File: config.mk
export PLATFORM = ihp-sg13g2
export DESIGN_NAME = mskkey_bank_rfrsh
export DESIGN_NICKNAME = d
export VERILOG_FILES = /design/src/rtl/mskkey_bank_rfrsh.sv
export SDC_FILE = /design/constraint.sdc
export NUM_CORES = 2
export LEC_CHECK = 0
export BUFFER_PORTS_ARGS = -buffer_cell sg13g2_buf_2
export CAP_MARGIN = 20
export CELL_PAD_IN_SITES_DETAIL_PLACEMENT = 0
export CELL_PAD_IN_SITES_GLOBAL_PLACEMENT = 1
export CORE_AREA = 30 30 511 514
export DETAILED_ROUTE_END_ITERATION = 12
export DIE_AREA = 0 0 541 544
export GPL_TIMING_DRIVEN = 0
export PLACE_DENSITY = 0.94
export SYNTH_ARGS = -nofsm -noshare
export SYNTH_HDL_FRONTEND = slang
export SYNTH_SLANG_ARGS = --single-unit
File: constraint.sdc
create_clock -name clk -period 2.3 [get_ports clk]
set_input_delay 0.23 -clock clk [delete_from_list [all_inputs] [get_ports clk]]
set_output_delay 0.23 -clock clk [all_outputs]
set_load 0.02 [all_outputs]
File: src/rtl/mskkey_bank_rfrsh.sv
// NKEYS-slot store of d-share Boolean key sharings, loaded word by word, with sharing refresh.
// Optional macro MSKKEY_AUTO_RFRSH_EN: a freshly loaded slot is refreshed before it is marked valid.
module mskkey_bank_rfrsh #(
    parameter int unsigned d         = 2,
    parameter int unsigned Nbits     = 128,
    parameter int unsigned FEED_SIZE = 32,
    parameter int unsigned NKEYS     = 4,
    parameter int unsigned SEL_W     = (NKEYS > 1) ? $clog2(NKEYS) : 1
) (
    input  logic                     clk,
    input  logic                     pre_rst_n,
    input  logic [FEED_SIZE-1:0]     data_in,
    input  logic                     data_in_valid,
    output logic                     data_in_ready,
    input  logic                     load_start,
    input  logic [SEL_W-1:0]         load_sel,
    input  logic [SEL_W-1:0]         key_sel,
    input  logic                     refresh_req,
    input  logic [(d-1)*Nbits-1:0]   rnd,
    input  logic                     rnd_valid,
    output logic                     rnd_ready,
    output logic [d*Nbits-1:0]       sharing_key_out,
    output logic                     key_out_valid,
    output logic [NKEYS-1:0]         key_valid,
    output logic                     busy
);

    localparam int unsigned KW     = d * Nbits;
    localparam int unsigned NWORDS = KW / FEED_SIZE;
    localparam int unsigned CNT_W  = (NWORDS > 1) ? $clog2(NWORDS) : 1;

`ifdef MSKKEY_AUTO_RFRSH_EN
    localparam bit AutoRfrsh = 1'b1;
`else
    localparam bit AutoRfrsh = 1'b0;
`endif

    typedef enum logic [1:0] {StIdle, StLoad, StRfrsh} state_e;

    state_e             state_q, state_d;
    logic [KW-1:0]      slot_q [NKEYS];
    logic [NKEYS-1:0]   valid_q;
    logic [CNT_W-1:0]   cnt_q;
    logic [SEL_W-1:0]   tgt_q;

    logic               sel_valid;
    logic [KW-1:0]      rnd_mask;
    logic               load_go, rfrsh_go, wr_word, rfrsh_done, last_word;

    // Share 0 absorbs the XOR of all masks so the unmasked key is preserved.
    always_comb begin
        rnd_mask = '0;
        for (int j = 1; j < int'(d); j++) begin
            rnd_mask[j*Nbits +: Nbits] = rnd[(j-1)*Nbits +: Nbits];
            rnd_mask[Nbits-1:0]        = rnd_mask[Nbits-1:0] ^ rnd[(j-1)*Nbits +: Nbits];
        end
    end

    // Out-of-range selects match no slot and therefore read as zero / invalid.
    always_comb begin
        sharing_key_out = '0;
        sel_valid       = 1'b0;
        for (int i = 0; i < int'(NKEYS); i++) begin
            if (key_sel == SEL_W'(i)) begin
                sharing_key_out = slot_q[i];
                sel_valid       = valid_q[i];
            end
        end
    end

    assign last_word     = (cnt_q == CNT_W'(NWORDS - 1));
    assign data_in_ready = (state_q == StLoad);
    assign rnd_ready     = (state_q == StRfrsh);
    assign busy          = (state_q != StIdle);
    assign key_valid     = valid_q;
    assign key_out_valid = sel_valid & ~(busy & (tgt_q == key_sel));

    always_comb begin
        state_d    = state_q;
        load_go    = 1'b0;
        rfrsh_go   = 1'b0;
        wr_word    = 1'b0;
        rfrsh_done = 1'b0;
        unique case (state_q)
            StIdle: begin
                if (load_start) begin
                    load_go = 1'b1;
                    state_d = StLoad;
                end else if (refresh_req && sel_valid) begin
                    rfrsh_go = 1'b1;
                    state_d  = StRfrsh;
                end
            end
            StLoad: begin
                if (data_in_valid) begin
                    wr_word = 1'b1;
                    if (last_word) begin
                        state_d = AutoRfrsh ? StRfrsh : StIdle;
                    end
                end
            end
            StRfrsh: begin
                if (rnd_valid) begin
                    rfrsh_done = 1'b1;
                    state_d    = StIdle;
                end
            end
            default: state_d = StIdle;
        endcase
    end

    always_ff @(posedge clk or negedge pre_rst_n) begin
        if (!pre_rst_n) begin
            state_q <= StIdle;
            cnt_q   <= '0;
            tgt_q   <= '0;
            valid_q <= '0;
            for (int i = 0; i < int'(NKEYS); i++) begin
                slot_q[i] <= '0;
            end
        end else begin
            state_q <= state_d;
            if (load_go) begin
                tgt_q <= load_sel;
                cnt_q <= '0;
            end
            if (rfrsh_go) begin
                tgt_q <= key_sel;
            end
            if (wr_word) begin
                cnt_q <= last_word ? '0 : cnt_q + 1'b1;
            end
            for (int i = 0; i < int'(NKEYS); i++) begin
                if (load_go && (load_sel == SEL_W'(i))) begin
                    valid_q[i] <= 1'b0;
                end
                if (tgt_q == SEL_W'(i)) begin
                    if (wr_word) begin
                        slot_q[i][cnt_q*FEED_SIZE +: FEED_SIZE] <= data_in;
                        if (last_word && !AutoRfrsh) begin
                            valid_q[i] <= 1'b1;
                        end
                    end
                    if (rfrsh_done) begin
                        slot_q[i] <= slot_q[i] ^ rnd_mask;
                        if (AutoRfrsh) begin
                            valid_q[i] <= 1'b1;
                        end
                    end
                end
            end
        end
    end

endmodule

==> results by group <==
Worst setup path
  • Startpoint types: flip-flop
  • Worst path cell trace: buf_8 > buf_2 > buf_8 > buf_1 > buf_8 > buf_1 > nand2_1 > nor4_2 > o21ai_1 > o21ai_1
  • Max stage delay cell, worst path: nor4_2
  • Buf+Inv Stages, Crit Path: 6
  • CP endpoint kind: flip-flop
  • Critical Path RT: 2.59 ns
  • Max stage delay on crit path: 0.52 ns
  • Crit Path Max Fanout: 8
  • Cell family with the largest share of critical-path delay: buffers and inverters
  • Cell repeated most along the worst path: buf_8
  • Critical path type: reg2reg
  • WP data arrival: 2.64 ns

STA
  • Worst-Margin Slew: 0.736 ns
  • Minimum clock period: 2.35 ns
  • Relative slew slack: 70.6%
  • Endpoints failing setup: 6
  • Max-fanout violation count: 1
  • Skew final: 0.0230 ns
  • Min setup slack post-route: -0.0503 ns
  • Fmax: 0.425 GHz
  • Final Hold Slack: 0.142 ns
  • Setup TNS: -0.129 ns
  • Final Hold Fails: 0
  • Tcrit/Tclk final: 102%
  • Max Slew Vio Count: 0

Floorplanning
  • Initial Util: 53.8%
  • Core Area: 231000 um^2
  • Tapcells: 0
  • Die span in x: 541 um
  • Die Height: 544 um
  • Num ports: 434
  • Site row count: 127
  • Die footprint: 294000 um^2

Final layout
  • Fin nets: 9413
  • Number of inserted diodes: 0
  • Area Growth Syn to Fin: 15.7%
  • Design area: 144000 um^2
  • Final std cells w/o fill: 9244
  • Area of the multi-input gates: 58600 um^2
  • Register area: 50700 um^2
  • Fraction of layout cells with a size suffix above 1: 16.6%
  • Fillcell total: 11400
  • Commonest non-fill, non-tap cell in the layout: o21ai_1
  • Most frequent cells in the layout: o21ai_1, buf_1, dfrbpq_1, buf_2, a21oi_1

Drt
  • DR iter-0 viols: 8744
  • DR vias/cell: 8.08
  • Total wire length: 452 mm
  • DRT Pass-1 Iters: 5
  • Vias: 74700
  • DR WL/cell: 48.9 um
  • DRC: 0
  • DRT antenna net count: 0

Synthesis
  • Yosys cell types: 37
  • Ys flop type: dfrbpq_1
  • Mapped cell area: 124000 um^2
  • Mean Syn Cell Area: 16.0 um^2
  • Synthesized Nets: 7910
  • Sequential area share after synthesis: 40.8%
  • FF+latch count, synth: 1035
  • Mapped Cells: 7740
  • Syn. warnings: 1

CTS
  • Clk sinks: 1035
  • H-Tree Depth: 5
  • Num CTS Buffers: 179
  • CTS tree: built
  • Clock latency on the worst-skew pair: 0.44 ns
  • Longest Clk Path Bufs: 4
  • Clock slew at reported path FFs: 0.03 ns
  • CTS Root Cell: buf_16

Place
  • Post-DP HPWL: 351 mm
  • Place WS: -0.256 ns
  • Port bufs: 363
  • Area after DPL: 134000 um^2
  • Placed insts: 8975
  • Routability cong.: 0.557

Power
  • Power Density: 551 nW/um^2
  • Maximum vdd drop: 11.2 mV
  • P_leak: 6450 nW

Flow run
  • Maxcap violations: 0

Global routing
  • Initial antenna violation count: 1
  • First-pass GRT wire length: 620 mm
  • Largest net degree at the start of global routing: 17
  • Total GRT Usage: 18.9%
  • Vias in the first global route: 69100
  • Total grt overflow: 0

Outcome
  • Failing checks: fanout limit, setup timing
  • Status: finished with violations

Worst hold path
  • Hold Path Class: in2reg
-- flip-flops by register name, indices dropped and copies added, names as in the netlist --
register,cells
slot_q,1024
key_valid,4
cnt_q,3
state_q,2
tgt_q,2
-- power by group --
group          internal, mW  switching (mW)  total [mW]
sequential             33.5            3.54        37.1
combinational          8.76            15.8        24.5
clock                  11.5            6.13        17.7
-- path summary, 6_finish.rpt --
kind                                   from           to  slack (ns)  cells after the start
worst max-delay path               cnt_q[2]  slot_q[212]       -0.05                     10
worst min-delay path              rnd_valid   state_q[1]        0.14                      4
worst max register to register     cnt_q[2]  slot_q[212]       -0.05                     10
worst min register to register  slot_q[660]  slot_q[660]        0.31                      2
max in group asynchronous         pre_rst_n  slot_q[700]        0.12                      9
min in group asynchronous         pre_rst_n  slot_q[886]        0.80                      4
-- final cells by class --
type,instances,share of cell area [%]
multi-input cells,5049,40.7
flip-flops and latches,1035,35.3
plain buffers,979,7.86
repair buffers,1322,7.81
clock buffers,182,5.74
inverters,677,2.57
-- what timing repair did --
action | 4_1_cts | 5_1_grt
hold buffers | 2 | 58
resized for setup | 19 | 9
gates cloned | 0 | 0
pin swaps | 16 | 18
setup buffers | 9 | 18
endpoints found under the setup margin | 255 | 218
hold endpoints to repair | 3 | 95
-- synth_stat cells, types with 2 or more instances --
master,n,share of area [%]
buf_8,129,2.4
buf_4,162,1.9
nand4_1,163,1.4
nor2_2,97,0.85
nor2b_1,36,0.26
o21ai_1,1550,11
mux2_1,3,0.044
nor3_1,576,4.2
and3_1,2,0.020
a221oi_1,64,0.75
nand3b_1,3,0.031
nand3_1,72,0.53
a21o_1,385,3.9
buf_16,5,0.18
or2_1,162,1.2
inv_1,675,3.0
nor4_1,69,0.60
nor3_2,6,0.079
a22oi_1,67,0.59
nand2_2,2,0.018
nand2b_1,5,0.037
buf_2,396,2.9
a21oi_2,9,0.11
buf_1,287,1.7
a21oi_1,763,5.6
nor2_1,37,0.22
dfrbpq_1,1035,41
mux4_1,256,7.9
nor4_2,128,2.2
or3_1,385,3.9
nand2_1,167,0.98
and2_1,39,0.28
-- through the flow --
step                      utilization (%)  power [mW]
after floorplan                         -        49.2
after global placement               55.3        59.3
after detailed placement             58.0        60.4
after CTS                            61.7        77.8
after global routing                 62.3        81.0
final                                62.3        79.3
-- cell families after synthesis --
logic type | Yosys count | share of synthesized area [%]
buffers and inverters | 1656 | 12.1
xor gates and xnor gates | 1 | 0.0117
and+or+nand+nor | 1951 | 16.9
AOI/OAI and AO/OA | 2838 | 22.3
muxes | 259 | 7.90
DFF | 1035 | 40.8
-- routing by layer --
layer	wire (um)	vias to the layer above	global-route usage, %
Metal5	7620	-	0.736
Metal4	67500	472	5.54
Metal3	202000	6754	30.4
Metal2	175000	35700	40.2
Metal1	-	31800	-
-- worst reg2reg max path: stages (launching register included) --
cell      delay [ns]
dfrbpq_1        0.19
buf_8           0.08
buf_2           0.16
buf_8           0.12
buf_1           0.25
buf_8           0.15
buf_1           0.14
nand2_1         0.38
nor4_2          0.52
o21ai_1         0.18
o21ai_1         0.06
Power figures use the tool's default switching activity.
